===== src/rtl/pwm_edge_meter.sv =====
// Hysteresis slicer feeding a rise-to-rise period / high-time meter.
// Results are handed off through a valid/ready port with a sticky drop flag.
//
// state | meaning
// INIT  | post-reset, counters cleared, heads to SYNC next cycle
// SYNC  | waiting for the first rise; partial period is discarded
// HIGH  | sliced level is 1, counting toward the fall
// LOW   | sliced level is 0, counting toward the closing rise
module pwm_edge_meter #(
  parameter int WIDTH = 16,
  parameter int CNT_W = 24,
  parameter int TH_HI = 1000,
  parameter int TH_LO = -1000
) (
  input  logic                    clk_i,
  input  logic                    rst_ni,
  input  logic signed [WIDTH-1:0] v_in_i,
  output logic                    out_valid_o,
  input  logic                    out_ready_i,
  output logic [CNT_W-1:0]        period_o,
  output logic [CNT_W-1:0]        high_cnt_o,
  output logic                    sat_o,
  output logic                    dropped_o,
  output logic                    level_o
);

  localparam logic signed [WIDTH-1:0] TH_HI_W = TH_HI[WIDTH-1:0];
  localparam logic signed [WIDTH-1:0] TH_LO_W = TH_LO[WIDTH-1:0];
  localparam logic [CNT_W-1:0]        CNT_MAX = '1;
  localparam logic [CNT_W-1:0]        CNT_ONE = {{(CNT_W-1){1'b0}}, 1'b1};

  typedef enum logic [1:0] {
    ST_INIT,
    ST_SYNC,
    ST_HIGH,
    ST_LOW
  } state_t;

  state_t            state_q, state_d;
  logic              level_q, level_d;
  logic [CNT_W-1:0]  cnt_q, cnt_d;
  logic [CNT_W-1:0]  hcap_q, hcap_d;
  logic              hsat_q, hsat_d;
  logic              valid_q, valid_d;
  logic [CNT_W-1:0]  period_q, period_d;
  logic [CNT_W-1:0]  high_q, high_d;
  logic              sat_q, sat_d;
  logic              dropped_q, dropped_d;

  logic              rise, fall, publish, load, cnt_at_max;
  logic [CNT_W-1:0]  cnt_inc;

  always_comb begin
    level_d = level_q;
    if (v_in_i >= TH_HI_W) begin
      level_d = 1'b1;
    end else if (v_in_i <= TH_LO_W) begin
      level_d = 1'b0;
    end
  end

  assign rise       = level_d & ~level_q;
  assign fall       = ~level_d & level_q;
  assign cnt_at_max = (cnt_q == CNT_MAX);
  assign cnt_inc    = cnt_at_max ? cnt_q : cnt_q + CNT_ONE;

  always_comb begin
    state_d = state_q;
    cnt_d   = cnt_q;
    hcap_d  = hcap_q;
    hsat_d  = hsat_q;
    publish = 1'b0;
    case (state_q)
      ST_INIT: begin
        state_d = ST_SYNC;
        cnt_d   = '0;
        hcap_d  = '0;
        hsat_d  = 1'b0;
      end
      ST_SYNC: begin
        if (rise) begin
          state_d = ST_HIGH;
          cnt_d   = CNT_ONE;
        end
      end
      ST_HIGH: begin
        cnt_d = cnt_inc;
        if (fall) begin
          hcap_d  = cnt_q;
          hsat_d  = cnt_at_max;
          state_d = ST_LOW;
        end
      end
      ST_LOW: begin
        if (rise) begin
          publish = 1'b1;
          cnt_d   = CNT_ONE;
          hsat_d  = 1'b0;
          state_d = ST_HIGH;
        end else begin
          cnt_d = cnt_inc;
        end
      end
      default: state_d = ST_INIT;
    endcase
  end

  // A publish into a held, unaccepted result is discarded rather than overwriting it.
  assign load = publish & (~valid_q | out_ready_i);

  always_comb begin
    valid_d   = valid_q;
    period_d  = period_q;
    high_d    = high_q;
    sat_d     = sat_q;
    dropped_d = dropped_q | (publish & valid_q & ~out_ready_i);
    if (load) begin
      valid_d  = 1'b1;
      period_d = cnt_q;
      high_d   = hcap_q;
      sat_d    = cnt_at_max | hsat_q;
    end else if (valid_q && out_ready_i) begin
      valid_d = 1'b0;
    end
  end

  always_ff @(posedge clk_i or negedge rst_ni) begin
    if (!rst_ni) begin
      state_q   <= ST_INIT;
      level_q   <= 1'b0;
      cnt_q     <= '0;
      hcap_q    <= '0;
      hsat_q    <= 1'b0;
      valid_q   <= 1'b0;
      period_q  <= '0;
      high_q    <= '0;
      sat_q     <= 1'b0;
      dropped_q <= 1'b0;
    end else begin
      state_q   <= state_d;
      level_q   <= level_d;
      cnt_q     <= cnt_d;
      hcap_q    <= hcap_d;
      hsat_q    <= hsat_d;
      valid_q   <= valid_d;
      period_q  <= period_d;
      high_q    <= high_d;
      sat_q     <= sat_d;
      dropped_q <= dropped_d;
    end
  end

  assign out_valid_o = valid_q;
  assign period_o    = period_q;
  assign high_cnt_o  = high_q;
  assign sat_o       = sat_q;
  assign dropped_o   = dropped_q;
  assign level_o     = level_q;

endmodule


===== config.mk =====
export PLATFORM = ihp-sg13g2
export DESIGN_NAME = pwm_edge_meter
export DESIGN_NICKNAME = d
export VERILOG_FILES = /design/src/rtl/pwm_edge_meter.sv
export SDC_FILE = /design/constraint.sdc
export NUM_CORES = 1
export LEC_CHECK = 0
export BUFFER_PORTS_ARGS = -buffer_cell sg13g2_buf_2
export CAP_MARGIN = 15
export CORE_AREA = 20 20 234 152
export CTS_CLUSTER_SIZE = 8
export DETAILED_ROUTE_END_ITERATION = 10
export DIE_AREA = 0 0 254 172
export HOLD_SLACK_MARGIN = 0.05
export SYNTH_ARGS = -nofsm -noshare
export SYNTH_HDL_FRONTEND = slang
export SYNTH_SLANG_ARGS = --single-unit

===== constraint.sdc =====
create_clock -name clk_i -period 1.77 [get_ports clk_i]
set_input_delay 0.177 -clock clk_i [delete_from_list [all_inputs] [get_ports clk_i]]
set_output_delay 0.177 -clock clk_i [all_outputs]
set_load 0.03 [all_outputs]

# Yosys cells after proc, flatten, opt, wreduce, memory -nomap -nowiden
# Index checks and enable logic that the tools add are counted.
# W data, S select, Z words.
dict set report word_totals {
  regBits 103
  in_bits 19
  elab_cells 60
}
dict set report op_classes {
  n_addsub 1
  order_cmp 2
  eq_ne 8
  mux 18
  bitwise_logic 12
  reduce_logical 9
}
# op n
set ops {}
lappend ops {{$mux W24} 4}
lappend ops {{$pmux W24 S4} 1}
lappend ops {{$pmux W24 S2} 1}
lappend ops {{$add A24 B1 Y24 const B} 1}
lappend ops {{$eq A24 B24 Y1 const B} 1}
lappend ops {{$ge A16 B11 Y1 const B} 1}
lappend ops {{$le A16 B11 Y1 const B} 1}
lappend ops {{$mux W1} 8}
lappend ops {{$ne A2 B2 Y1 const B} 3}
lappend ops {{$pmux W2 S3} 1}
lappend ops {{$and A1 B1 Y1} 5}
lappend ops {{$eq A2 B2 Y1 const B} 2}
lappend ops {{$mux W2} 2}
lappend ops {{$not A1 Y1} 4}
lappend ops {{$reduce_and A2 Y1} 2}
lappend ops {{$reduce_bool A2 Y1} 2}
lappend ops {{$or A1 B1 Y1} 3}
lappend ops {{$pmux W1 S3} 1}
lappend ops {{$reduce_and A3 Y1} 1}
lappend ops {{$reduce_bool A3 Y1} 1}
lappend ops {{$eq A2 B1 Y1 const B} 1}
lappend ops {{$logic_not A2 Y1} 1}
lappend ops {{$ne A2 B1 Y1 const B} 1}
lappend ops {{$reduce_or A2 Y1} 1}
lappend ops {{$logic_and A1 B1 Y1} 1}

# Logic depth before layout (Yosys ltp)
# Gate-level depths: netlist (run 1).
dict set report depth {
  word_depth 9
  depth_mapped 9
  ltp_nobuf 5
}

# Worst setup path before layout (run 1)
# Ideal clock, no wire load.
dict set report synth_timing {
  kind {register -> register}
  start {reg level_q (netlist: level_o)}
  end {reg period_q[13] (netlist: period_o[13])}
  setup_ns 0.122
  arrival_ns 1.140
  required_ns 1.648
  slack_ns 0.508
  stages_incl_launch_ff 9
  n_path_buf 3
  synth_period_minus_slack_ns 1.262
  cell_sequence {dfrbpq_1 -> nor2_1 -> nand2_1 -> a21oi_2 -> and3_1 -> buf_8 -> buf_16 -> buf_8 -> mux2_1}
}
dict set report synth_between {
  elab_chain_cells 6
  word_cells_on_any_way 7
  cone_classes {mux: 4; bitwise: 3}
}
# item line_no
set synth_lines {}
lappend synth_lines {{start: declaration} 40} ;# logic level_q, level_d;
lappend synth_lines {{start signal: assignment} 141} ;# level_q <= level_d;
lappend synth_lines {{$mux W1} 57} ;# end else if (v_in_i <= TH_LO_W) begin
lappend synth_lines {{$mux W1} 55} ;# if (v_in_i >= TH_HI_W) begin
lappend synth_lines {{$and A1 B1 Y1 (*)} 62} ;# assign rise = level_d & ~level_q;
lappend synth_lines {{$mux W1 (*)} 95} ;# if (rise) begin
lappend synth_lines {{$mux W1 (*)} 73} ;# case (state_q)
lappend synth_lines {{$and A1 B1 Y1 (*)} 109} ;# assign load = publish & (~valid_q | out_ready_i);
lappend synth_lines {{end signal: assignment} 146} ;# period_q <= period_d;
lappend synth_lines {{end: declaration} 45} ;# logic [CNT_W-1:0] period_q, period_d;
# Every way passes the cells marked *; elsewhere a longest branch is shown, timed or not.
# A chain may end at the register's enable or synchronous reset.

# Worst setup path in the final report (run 1)
dict set report layout_timing {
  start {reg cnt_q[2]}
  end {reg cnt_q[22]}
}
dict set report layout_between {
  elab_chain_cells 4
  word_cells_on_any_way 5
  cone_classes {add/sub: 1; eq/ne: 1; mux: 3}
}
# item line_no
set layout_lines {}
lappend layout_lines {{start: declaration} 41} ;# logic [CNT_W-1:0] cnt_q, cnt_d;
lappend layout_lines {{start signal: assignment} 142} ;# cnt_q <= cnt_d;
lappend layout_lines {{$add A24 B1 Y24 / $eq A24 B24 Y1 (equally long branches)} {65, 64}}
lappend layout_lines {{$mux W24 (*)} 65} ;# assign cnt_inc = cnt_at_max ? cnt_q : cnt_q + CNT_ONE;
lappend layout_lines {{$mux W24} 95}
lappend layout_lines {{$pmux W24 S4 (*)} 73}
# Marks and branches as above.

==> results.rst, run 1 <==
.. list-table::
   :header-rows: 1

   * - Metric
     - Value
   * - Status
     - finished with violations
   * - Violations in the final reports
     - max-fanout violations
   * - Inst Count DP
     - around 620
   * - Boundary pin count
     - 71
   * - Layout Skew
     - ~0.011 ns
   * - Max-fanout violation count
     - 1
   * - Final Hold Fails
     - 0
   * - Sequential group share of total power
     - between 50% and 60%
   * - Count of final setup violators
     - 0
   * - Unrepaired setup endpoints after global routing
     - false
   * - Count of input and output buffers
     - 70
   * - Sw Pwr
     - between 1.5 and 2 mW
   * - Synthesized area per cell
     - around 18 um2
   * - First-pass GRT wire length
     - around 30000 um
   * - Final instance count without filler cells
     - 645
   * - Fin crit share
     - between 80% and 90%
   * - Slew margin rel.
     - about four fifths
   * - Cell count after synthesis
     - around 520
   * - Part of the Yosys area used for sequential elements
     - 53.1%
   * - Post-cts gate resize count
     - 0
   * - Sum of negative setup slack
     - 0 ns
   * - Final routed DRC violation total
     - 0
   * - GRT overflow
     - 0
   * - Yosys top cell area share
     - ~53%
   * - Combined area of all synthesized cells
     - 9490 um2
   * - Portion of total power attributed to combinational logic
     - ~18%
   * - Initial DRC Count
     - approximately 210
   * - Leakage
     - 1100 nW
   * - Fraction of power consumed by the clock network
     - roughly 28%
   * - Distinct cell type count after synthesis
     - 31
   * - Placer's final routability congestion estimate
     - between 0.5 and 0.6
   * - Buffer levels on the longest clock path
     - 2
   * - Tightest hold margin
     - 0.0685 ns
   * - Maximum clock frequency
     - about 670 MHz
   * - CTS tree
     - done
   * - CTS H-tree lvls
     - 4
   * - Data arrival time of the worst path
     - roughly 1.7 ns
   * - Share of post-route cells with drive strength above 1
     - 16.4%
   * - Worst EP required
     - around 1.9 ns
   * - Chip Height
     - 172 um
   * - Max-slew violations
     - 0
   * - Clock latency of the later-clocked register in the worst-skew pair
     - 0.30 ns
   * - Worst min path class
     - primary input to flop
   * - Synth Flop Type
     - sg13g2_dfrbpq_1
   * - Post-layout nets
     - about 660
   * - Max-cap check violation count
     - 0
   * - Via count of the routed design
     - 4309
   * - Root Buffer Master
     - sg13g2_buf_8
   * - DRT antenna net count
     - 0
   * - N_diodes
     - 0
   * - Pin count of the biggest net entering global routing
     - 17
   * - Final design instance area without fill
     - about 11000 um2
   * - Starting utilization of the core area
     - between 30% and 40%
   * - Fraction of power spent switching nets
     - a little under a quarter
   * - Number of buffers created by CTS
     - 17
   * - Tapcell count
     - 0
   * - Clock period minus final worst setup slack
     - roughly 1.5 ns
   * - Clock transition at the registers of the reported paths
     - 0.03 ns
   * - Hold buffer count at cts
     - 0
   * - Flip-flop and latch count after synthesis
     - ~100
   * - Horiz. Die Dim
     - 254 um
   * - CTS sink count
     - 103
   * - Dominant cells by area after synthesis
     - sg13g2_dfrbpq_1 (53%), sg13g2_mux2_1 (9.4%), sg13g2_o21ai_1 (6.9%)
   * - First-pass DRT Iterations
     - 4
   * - Area of the die
     - between 40000 and 50000 um2
   * - Slew at the pin closest to its max-slew limit
     - roughly 0.47 ns
   * - Number of global-route vias before repair
     - between 4000 and 5000
   * - Placement Cell Area
     - 10100 um2
   * - Sum of routed wire length over all layers
     - about 20000 um
   * - Total global routing track utilization
     - 6.00%
   * - Power density over the cells
     - just under 700 nW/um2
   * - Number of post-CTS setup repair buffers
     - 0
   * - Synthesized Nets
     - 542
   * - Detail Placement HPWL
     - roughly 15000 um
   * - Internal Power
     - around 5.7 mW
   * - Antenna violations before repair
     - 0
   * - Total of warnings raised by yosys
     - 1
   * - Largest fanout of any net on the critical path
     - 7
   * - Placeable core region
     - ~27000 um2
   * - Start-to-end type of the worst setup path
     - flop to flop
   * - Cell type with the largest total area after synthesis
     - sg13g2_dfrbpq_1
   * - Average wire per standard cell
     - about 30 um
   * - Critical path launch point type
     - flop
   * - Endpoint kind of the worst setup timing path
     - flop
   * - Worst voltage drop across the vdd grid
     - around 11 mV
   * - Layout overhead on the synthesized area
     - 15.0%
   * - Commonest cells post-synth
     - sg13g2_dfrbpq_1 (103), sg13g2_o21ai_1 (72), sg13g2_mux2_1 (49)
   * - Most common cell in the netlist
     - sg13g2_dfrbpq_1
   * - Cell row count
     - 34
   * - Vias/cell
     - 6.68
-- state kept, by name (all words and copies together) (netlist names), 2 cells and up --
name,flops
state_q,2
hcap_q,24
period_o,24
high_cnt_o,24
cnt_q,24
-- metal layers --
layer	up-vias	wire length, um	part of all wire (%)	GRT usage (%)
Metal1	2163	-	-	-
Metal5	-	17	0.085	0
Metal4	4	525	2.6	0.103
Metal3	115	9710	49	10.6
Metal2	2027	9650	48	13.7
-- power by group through the flow --
stage	logic (mW)	clock network, mW	registers [mW]
after global routing	1.43	2.17	4.03
after floorplan	0.660	0	4.23
after detailed placement	1.33	0	4.01
after CTS	1.34	2.10	3.99
after global placement	1.31	0	3.99
final	1.33	2.07	3.97
-- layout by cell type, fill, tap and decap left out, types with 4 or more instances in the layout --
cell	n
sg13g2_a22oi_1	13
sg13g2_buf_16	16
sg13g2_dfrbpq_1	103
sg13g2_buf_1	66
sg13g2_a21oi_1	12
sg13g2_nand2_1	45
sg13g2_nand2b_1	4
sg13g2_buf_8	4
sg13g2_nor3_1	6
sg13g2_a21o_1	4
sg13g2_and2_1	30
sg13g2_nand4_1	34
sg13g2_inv_1	27
sg13g2_nand3_1	35
sg13g2_nor2_1	19
sg13g2_mux2_1	49
sg13g2_or2_1	7
sg13g2_buf_2	75
sg13g2_o21ai_1	72
-- final timing paths --
check | startpoint | endpoint | slack (ns) | cells after the start
worst max-delay path | cnt_q[2]$_DFFE_PN0P_ | cnt_q[22]$_DFFE_PN0P_ | 0.28 | 7
worst min-delay path | v_in_i[15] | level_o$_DFF_PN0_ | 0.07 | 2
worst max register to register | cnt_q[2]$_DFFE_PN0P_ | cnt_q[22]$_DFFE_PN0P_ | 0.28 | 7
worst min register to register | dropped_o$_DFF_PN0_ | dropped_o$_DFF_PN0_ | 0.31 | 2
max in group asynchronous | rst_ni | cnt_q[14]$_DFFE_PN0P_ | 1.07 | 3
min in group asynchronous | rst_ni | hcap_q[16]$_DFFE_PN0P_ | 0.26 | 2
-- area by class of cell --
type,instances,area [um2]
multi-input combinational,350,3700
fill,1690,16500
inverter,19,105
sequential,103,5050
timing repair buffer,147,1270
clock buffer,17,749
clock inverter,9,49.0
-- critical path, stage by stage, from the launching register on --
cell and delay [ns]:
sg13g2_dfrbpq_1 0.24, sg13g2_and4_1 0.27, sg13g2_nand4_1 0.21, sg13g2_buf_1 0.13
sg13g2_buf_1 0.13, sg13g2_or2_1 0.16, sg13g2_o21ai_1 0.13, sg13g2_a21oi_1 0.09
-- cells by family after synthesis --
logic type	share of synthesized area [%]
AOI/OAI and AO/OA	10.7
and+or+nand+nor	18.9
DFF	53.1
buffers and inverters	7.93
muxes	9.36
-- per-stage QoR --
step / total power [mW] / setup slack, ns / util [%]
final: 7.37 / 0.276 / 39.8
after detailed placement: 5.35 / 0.288 / 36.9
after global placement: 5.31 / 0.330 / 36.9
after global routing: 7.63 / 0.179 / 39.8
after CTS: 7.43 / 0.291 / 39.8
after floorplan: 4.89 / 0.508 / -
No activity file was read; power rests on OpenSTA's default activity.
==> run 2: changes to the inputs <==
==> constraint.sdc (replaced) <==
create_clock -name clk_i -period 1.4 [get_ports clk_i]
set_input_delay 0.14 -clock clk_i [delete_from_list [all_inputs] [get_ports clk_i]]
set_output_delay 0.14 -clock clk_i [all_outputs]
set_load 0.03 [all_outputs]
==> run 2 against run 1 <==
- critical path type unchanged
- register-to-register slack lost 0.20 ns
- cell area grew 3.3%
- sequential power grew 26%
- critical path depth shrank 1
- setup slack lost 0.20 ns
- the run still ends with max-fanout violations unresolved
- die area is the same
- total power grew 27%
- first-iteration DRC count shrank 5.7%
==> results.rst, run 2 (synthesis results as in run 1) <==
.. list-table::
   :header-rows: 1

   * - Metric
     - Value
   * - Status
     - finished with violations (unchanged)
   * - Violations in the final reports
     - max-fanout violations (unchanged)
   * - Tapcell count
     - 0 (unchanged)
   * - Power density over the cells
     - 828 nW/um2 (was 675 nW/um2)
   * - Worst voltage drop across the vdd grid
     - 10.6 mV (was 11.0 mV)
   * - Fin crit share
     - 94.4% (was 84.4%)
   * - Average wire per standard cell
     - 30.1 um (was 30.8 um)
   * - Count of input and output buffers
     - 70 (unchanged)
   * - Buffer levels on the longest clock path
     - 2 (unchanged)
   * - Sum of routed wire length over all layers
     - 20300 um (was 19900 um)
   * - Final Hold Fails
     - 0 (unchanged)
   * - Maximum clock frequency
     - 757 MHz (was 669 MHz)
   * - Largest fanout of any net on the critical path
     - 7 (unchanged)
   * - Category of cells accounting for the largest share of critical-path delay
     - simple AND/OR/NAND/NOR gates (unchanged)
   * - Max-fanout violation count
     - 1 (unchanged)
   * - Placeable core region
     - 27500 um2 (unchanged)
   * - Endpoint kind of the worst setup timing path
     - flop (unchanged)
   * - Top library cells by usage in the layout, fill and taps aside
     - sg13g2_dfrbpq_1 (103), sg13g2_buf_2 (85), sg13g2_buf_1 (78) (was sg13g2_dfrbpq_1 (103), sg13g2_buf_2 (75), sg13g2_o21ai_1 (72))
   * - Leakage
     - 1090 nW (was 1100 nW)
   * - Tightest hold margin
     - 0.0792 ns (was 0.0685 ns)
   * - CTS tree
     - done (unchanged)
   * - Sw Pwr
     - 2.12 mW (was 1.67 mW)
   * - Chip Height
     - 172 um (unchanged)
   * - Boundary pin count
     - 71 (unchanged)
   * - Unrepaired setup endpoints after global routing
     - false (unchanged)
   * - CTS sink count
     - 103 (unchanged)
   * - Layout Skew
     - 0.0132 ns (was 0.0113 ns)
   * - Slew margin rel.
     - 86.5% (was 81.1%)
   * - Pin count of the biggest net entering global routing
     - 17 (unchanged)
   * - Crit path buf inv count
     - 1 (was 2)
   * - Sum of negative setup slack
     - 0 ns (unchanged)
   * - Internal Power
     - 7.22 mW (was 5.69 mW)
   * - CTS H-tree lvls
     - 4 (unchanged)
   * - DRT antenna net count
     - 0 (unchanged)
   * - Max stage delay on crit path
     - 0.21 ns (was 0.27 ns)
   * - Initial DRC Count
     - 200 (was 212)
   * - Vias/cell
     - 6.37 (was 6.68)
   * - Layout overhead on the synthesized area
     - 18.8% (was 15.0%)
   * - Portion of total power attributed to combinational logic
     - 18.4% (was 18.0%)
   * - Worst path slowest cell
     - sg13g2_nand4_1 (was sg13g2_and4_1)
   * - Max-cap check violation count
     - 0 (unchanged)
   * - Placer's final routability congestion estimate
     - 0.509 (was 0.505)
   * - Clock period minus final worst setup slack
     - 1.32 ns (was 1.49 ns)
   * - Most common library cell in the layout ignoring fill and taps
     - sg13g2_dfrbpq_1 (unchanged)
   * - Fraction of power spent switching nets
     - 22.7% (about the same)
   * - Share of post-route cells with drive strength above 1
     - 18.5% (was 16.4%)
   * - Slew at the pin closest to its max-slew limit
     - 0.340 ns (was 0.473 ns)
   * - Number of global-route vias before repair
     - 4476 (was 4343)
   * - N_diodes
     - 0 (unchanged)
   * - Total global routing track utilization
     - 6.21% (was 6.00%)
   * - Starting utilization of the core area
     - 34.6% (unchanged)
   * - Antenna violations before repair
     - 0 (unchanged)
   * - Clock latency of the later-clocked register in the worst-skew pair
     - 0.30 ns (about the same)
   * - Horiz. Die Dim
     - 254 um (unchanged)
   * - Data arrival time of the worst path
     - 1.46 ns (was 1.66 ns)
   * - Sequential standard cell area
     - 5050 um2 (unchanged)
   * - Critical path launch point type
     - flop (unchanged)
   * - First-pass GRT wire length
     - 30900 um (was 30000 um)
   * - CP cell instances
     - and4_2 -> nand4_1 -> nor3_2 -> buf_8 -> o21ai_1 -> a221oi_1 (was and4_1 -> nand4_1 -> buf_1 -> buf_1 -> or2_1 -> o21ai_1 -> a21oi_1)
   * - Root Buffer Master
     - sg13g2_buf_8 (unchanged)
   * - Clock transition at the registers of the reported paths
     - 0.03 ns (about the same)
   * - Max-slew violations
     - 0 (unchanged)
   * - Cell row count
     - 34 (unchanged)
   * - Layout fillers
     - 1656 (was 1690)
   * - GRT overflow
     - 0 (unchanged)
   * - Start-to-end type of the worst setup path
     - flop to flop (unchanged)
   * - Sequential group share of total power
     - 53.7% (was 53.9%)
   * - Via count of the routed design
     - 4293 (was 4309)
   * - Multi-input combinational cell area
     - 3710 um2 (was 3700 um2)
   * - Post-layout nets
     - 686 (was 657)
   * - Worst min path class
     - primary input to flop (unchanged)
   * - Final routed DRC violation total
     - 0 (unchanged)
   * - Fraction of power consumed by the clock network
     - 27.9% (was 28.1%)
   * - First-pass DRT Iterations
     - 4 (unchanged)
   * - Detail Placement HPWL
     - 16000 um (was 15200 um)
   * - Worst EP required
     - 1.54 ns (was 1.94 ns)
   * - Number of buffers created by CTS
     - 17 (unchanged)
   * - Count of final setup violators
     - 0 (unchanged)
   * - Area of the die
     - 43700 um2 (unchanged)
## run 2: cell count changes in the layout (fill, tap and decap cells not counted)
| cell | previous run | this run |
|---|---|---|
| sg13g2_buf_2 | 75 | 85 |
| sg13g2_nor2_1 | 19 | 17 |
| sg13g2_buf_8 | 4 | 12 |
| sg13g2_nand2_1 | 45 | 44 |
| sg13g2_nand2_2 | 0 | 1 |
| sg13g2_buf_1 | 66 | 78 |
| sg13g2_buf_4 | 3 | 1 |
| sg13g2_dlygate4sd3_1 | 0 | 1 |
| sg13g2_nor2_2 | 0 | 2 |
## run 2: power by group through the flow
stage	clock network (mW)	registers, mW	logic [mW]
floorplan	0	5.35	0.835
global placement	0	5.04	1.70
detailed placement	0	5.06	1.73
CTS	2.66	5.02	1.75
global route	2.78	5.07	1.87
finish	2.61	5.01	1.72
## run 2: final timing paths
check,startpoint,to,slack [ns],depth (start not counted)
hold / removal,out_ready_i,out_valid_o$_DFFE_PN0P_,0.08,3
setup reg to reg,cnt_q[13]$_DFFE_PN0P_,cnt_q[13]$_DFFE_PN0P_,0.08,6
setup / recovery,cnt_q[13]$_DFFE_PN0P_,cnt_q[13]$_DFFE_PN0P_,0.08,6
max in group asynchronous,rst_ni,high_cnt_o[15]$_DFFE_PN0P_,0.78,3
hold reg to reg,dropped_o$_DFF_PN0_,dropped_o$_DFF_PN0_,0.28,2
min in group asynchronous,rst_ni,hcap_q[16]$_DFFE_PN0P_,0.10,1
## run 2: worst min-delay path, delay by kind of cell
| family | cells | cell delay [ns] |
|---|---|---|
| buf+inv | 1 | 0.05 |
| simple gates | 2 | 0.14 |
## run 2: layout make-up
type / instances / area share [%]
repair buffers: 176 / 14.4
clock buffers: 17 / 6.64
flip-flops and latches: 103 / 44.7
inverters: 19 / 0.933
multi-input cells: 350 / 32.9
clock inverters: 9 / 0.434
## run 2: metal layers
layer / part of all wire (%) / routed length, um / global-route usage, %
Metal4: 4.2 / 854 / 0.0826
Metal2: 47 / 9490 / 14.0
Metal3: 49 / 9890 / 11.1
Metal5: 0.18 / 37 / 0
## run 2: repair_timing
action                                  4_1_cts  5_1_grt
endpoints found under the setup margin        0       28
endpoints found under the hold margin         1        0
hold buffers                                  1        0
resized for setup                             0        5
setup buffers                                 0        3
## run 2: through the flow
stage	std cells	setup WS, ns	power (mW)	utilization (%)	instance area [um2]
6_report	674	0.0791	9.34	41.1	11300
3_5_place_dp	644	0.0221	6.79	38.0	10400
5_1_grt	674	0.000495	9.72	41.1	11300
2_1_floorplan	523	0.138	6.19	-	9490
4_1_cts	671	0.0214	9.43	41.0	11200
3_3_place_gp	644	0.0775	6.73	38.0	10400
==> run 3: changes to the inputs <==
--- a/config.mk
+++ b/config.mk
@@ -5,7 +5,7 @@
 export SDC_FILE = /design/constraint.sdc
 export NUM_CORES = 1
 export LEC_CHECK = 0
-export BUFFER_PORTS_ARGS = -buffer_cell sg13g2_buf_2
+export BUFFER_PORTS_ARGS = -buffer_cell sg13g2_buf_4
 export CAP_MARGIN = 15
 export CORE_AREA = 20 20 234 152
 export CTS_CLUSTER_SIZE = 8
==> run 3 against run 2 <==
- the flow still finishes with violations (max-fanout violations)
- via count up 1.0%
- utilization up 1.6 points
- clock-buffer cell count unchanged
==> results.rst, run 3 (synthesis results as in run 1) <==
.. list-table::
   :header-rows: 1

   * - Metric
     - Value
   * - Status
     - finished with violations (unchanged)
   * - Violations in the final reports
     - max-fanout violations (unchanged)
   * - Detail Placement HPWL
     - 15900 um (was 16000 um)
   * - Placement Cell Area
     - 10900 um2 (was 10400 um2)
   * - Share of post-route cells with drive strength above 1
     - 17.1% (was 18.5%)
   * - Fraction of power consumed by the clock network
     - 27.4% (was 27.9%)
   * - Internal Power
     - 7.40 mW (was 7.22 mW)
   * - Buffer levels on the longest clock path
     - 2 (unchanged)
   * - Max-slew violations
     - 0 (unchanged)
   * - Worst path slowest cell
     - sg13g2_dlygate4sd3_1 (was sg13g2_nand4_1)
   * - Layout Skew
     - 0.0179 ns (was 0.0132 ns)
   * - Sw Pwr
     - 2.13 mW (was 2.12 mW)
   * - Most common library cell in the layout ignoring fill and taps
     - sg13g2_dfrbpq_1 (unchanged)
   * - Data arrival time of the worst path
     - 1.47 ns (was 1.46 ns)
   * - Final design instance area without fill
     - 11700 um2 (was 11300 um2)
   * - Crit path buf inv count
     - 5 (was 1)
   * - Post-layout nets
     - 697 (was 686)
   * - Worst voltage drop across the vdd grid
     - 11.2 mV (was 10.6 mV)
   * - Area of the die
     - 43700 um2 (unchanged)
   * - Count of input and output buffers
     - 70 (unchanged)
   * - Final worst slack
     - 0.0816 ns (was 0.0791 ns)
   * - Endpoint kind of the worst setup timing path
     - flop (unchanged)
   * - Worst reg-to-reg path cell count
     - 7 (was 6)
   * - Root Buffer Master
     - sg13g2_buf_8 (unchanged)
   * - Average wire per standard cell
     - 29.5 um (was 30.1 um)
   * - Sequential group share of total power
     - 52.8% (was 53.7%)
   * - CTS sink count
     - 103 (unchanged)
   * - Count of cells along the worst hold path
     - 3 (unchanged)
   * - Chip Height
     - 172 um (unchanged)
   * - Max-fanout violation count
     - 1 (unchanged)
   * - Slew margin rel.
     - 85.8% (was 86.5%)
   * - Number of global-route vias before repair
     - 4452 (was 4476)
   * - Fraction of power spent switching nets
     - 22.3% (was 22.7%)
   * - Pin count of the biggest net entering global routing
     - 17 (unchanged)
   * - Post-Place Worst Slack
     - 0.0191 ns (was 0.0221 ns)
   * - CTS H-tree lvls
     - 4 (unchanged)
   * - Sum of routed wire length over all layers
     - 20200 um (was 20300 um)
   * - Largest fanout of any net on the critical path
     - 8 (was 7)
   * - Placeable core region
     - 27500 um2 (unchanged)
   * - Antenna violations before repair
     - 0 (unchanged)
   * - CP cell instances
     - dlygate4sd3_1 -> buf_4 -> nor2_1 -> a21o_1 -> o21ai_1 -> buf_8 -> buf_1 -> buf_1 -> o21ai_1 -> o21ai_1 (was and4_2 -> nand4_1 -> nor3_2 -> buf_8 -> o21ai_1 -> a221oi_1)
   * - Worst min path class
     - primary input to flop (unchanged)
   * - Category of cells accounting for the largest share of critical-path delay
     - buffers and inverters (was simple AND/OR/NAND/NOR gates)
   * - Max stage delay on crit path
     - 0.38 ns (was 0.21 ns)
   * - Fin crit share
     - 94.2% (was 94.4%)
   * - Boundary pin count
     - 71 (unchanged)
   * - First-pass GRT wire length
     - 30500 um (was 30900 um)
   * - DRT antenna net count
     - 0 (unchanged)
   * - Start-to-end type of the worst setup path
     - primary input to flop (was flop to flop)
   * - First-pass DRT Iterations
     - 4 (unchanged)
   * - Slew at the pin closest to its max-slew limit
     - 0.355 ns (was 0.340 ns)
   * - Initial DRC Count
     - 153 (was 200)
   * - Overall power consumption
     - 9.53 mW (was 9.34 mW)
   * - Number of buffers created by CTS
     - 17 (unchanged)
   * - Total global routing track utilization
     - 6.09% (was 6.21%)
   * - Critical path launch point type
     - primary input (was flop)
   * - Worst EP required
     - 1.56 ns (was 1.54 ns)
   * - Tapcell count
     - 0 (unchanged)
   * - Cell row count
     - 34 (unchanged)
   * - Portion of total power attributed to combinational logic
     - 19.9% (was 18.4%)
   * - Clock period minus final worst setup slack
     - 1.32 ns (about the same)
   * - Maximum clock frequency
     - 758 MHz (was 757 MHz)
   * - Horiz. Die Dim
     - 254 um (unchanged)
   * - Clock latency of the later-clocked register in the worst-skew pair
     - 0.31 ns (was 0.30 ns)
   * - Placer's final routability congestion estimate
     - 0.512 (was 0.509)
   * - Unrepaired setup endpoints after global routing
     - false (unchanged)
   * - Max-cap check violation count
     - 0 (unchanged)
   * - Via count of the routed design
     - 4337 (was 4293)
   * - Leakage
     - 1070 nW (was 1090 nW)
   * - GRT overflow
     - 0 (unchanged)
   * - Power density over the cells
     - 813 nW/um2 (was 828 nW/um2)
   * - Starting utilization of the core area
     - 34.6% (unchanged)
   * - Clock transition at the registers of the reported paths
     - 0.03 ns (about the same)
   * - Final routed DRC violation total
     - 0 (unchanged)
   * - CTS tree
     - done (unchanged)
   * - N_diodes
     - 0 (unchanged)
   * - Worst path depth
     - 10 (was 6)
   * - Critical path's most frequent cell
     - sg13g2_o21ai_1
   * - Sum of negative setup slack
     - 0 ns (unchanged)
   * - Vias/cell
     - 6.33 (was 6.37)
   * - Count of final setup violators
     - 0 (unchanged)
   * - Layout overhead on the synthesized area
     - 23.5% (was 18.8%)
   * - Top library cells by usage in the layout, fill and taps aside
     - sg13g2_dfrbpq_1 (103), sg13g2_buf_1 (94), sg13g2_buf_4 (74) (was sg13g2_dfrbpq_1 (103), sg13g2_buf_2 (85), sg13g2_buf_1 (78))
   * - Final Hold Fails
     - 0 (unchanged)
## run 3: changes by cell type in the layout (fill, tap and decap cells not counted)
cell            previous run  this run
sg13g2_buf_2              85         8
sg13g2_buf_4               1        74
sg13g2_buf_1              78        94
sg13g2_nor2_1             17        19
sg13g2_nor2_2              2         0
sg13g2_buf_8              12        11
sg13g2_nand2_1            44        45
sg13g2_nand2_2             1         0
## run 3: metrics by stage
stage	utilization [%]	hold slack [ns]	std cells
2_1_floorplan	-	0.222	523
4_1_cts	42.7	0.0698	684
3_5_place_dp	39.6	0.291	655
3_3_place_gp	39.6	0.281	654
5_1_grt	42.7	0.0801	685
6_report	42.7	0.0922	685
## run 3: worst register-to-register path, stage delays in order (launching register included)
cell and delay, ns:
sg13g2_dfrbpq_1 0.18, sg13g2_and4_2 0.20, sg13g2_nand4_1 0.12, sg13g2_buf_4 0.11, sg13g2_nor3_2 0.14, sg13g2_buf_1 0.14
sg13g2_o21ai_1 0.08, sg13g2_a221oi_1 0.15
## run 3: layout make-up
type	count	area, um2
Inverter	19	105
Sequential cell	103	5050
Fill cell	1616	15700
Clock inverter	9	49.0
Clock buffer	17	749
Multi-Input combinational cell	350	3700
Timing Repair Buffer	187	2080
## run 3: routing by layer
layer   up-vias  GRT usage (%)  routed length, um
Metal1     2248              -                  -
Metal2     1982           13.7               9800
Metal3      107           11.0               9890
Metal4        0         0.0310                500
Metal5        -              0                  0
## run 3: power groups by stage
stage	registers, mW	clock network (mW)	logic, mW
2_1_floorplan	5.35	0	0.835
3_3_place_gp	5.06	0	1.87
3_5_place_dp	5.07	0	1.91
4_1_cts	5.04	2.65	1.92
5_1_grt	5.09	2.75	2.03
6_report	5.03	2.61	1.89
## run 3: final timing paths
path                       slack (ns)                  start                 endpoint
max reg2reg                      0.12  cnt_q[13]$_DFFE_PN0P_    cnt_q[13]$_DFFE_PN0P_
min in group asynchronous        0.21                 rst_ni     cnt_q[1]$_DFFE_PN0P_
max                              0.08             v_in_i[15]     cnt_q[9]$_DFFE_PN0P_
max in group asynchronous        0.82                 rst_ni   hcap_q[17]$_DFFE_PN0P_
min                              0.09            out_ready_i  out_valid_o$_DFFE_PN0P_
min reg2reg                      0.29    dropped_o$_DFF_PN0_      dropped_o$_DFF_PN0_
## run 3: what timing repair did
item                                    in CTS  in global routing
setup buffers                                2                  1
gates resized for setup                      0                  0
hold endpoints to repair                     1                  0
pin swaps                                    1                  0
hold buffers                                 1                  0
endpoints found under the setup margin       4                 16
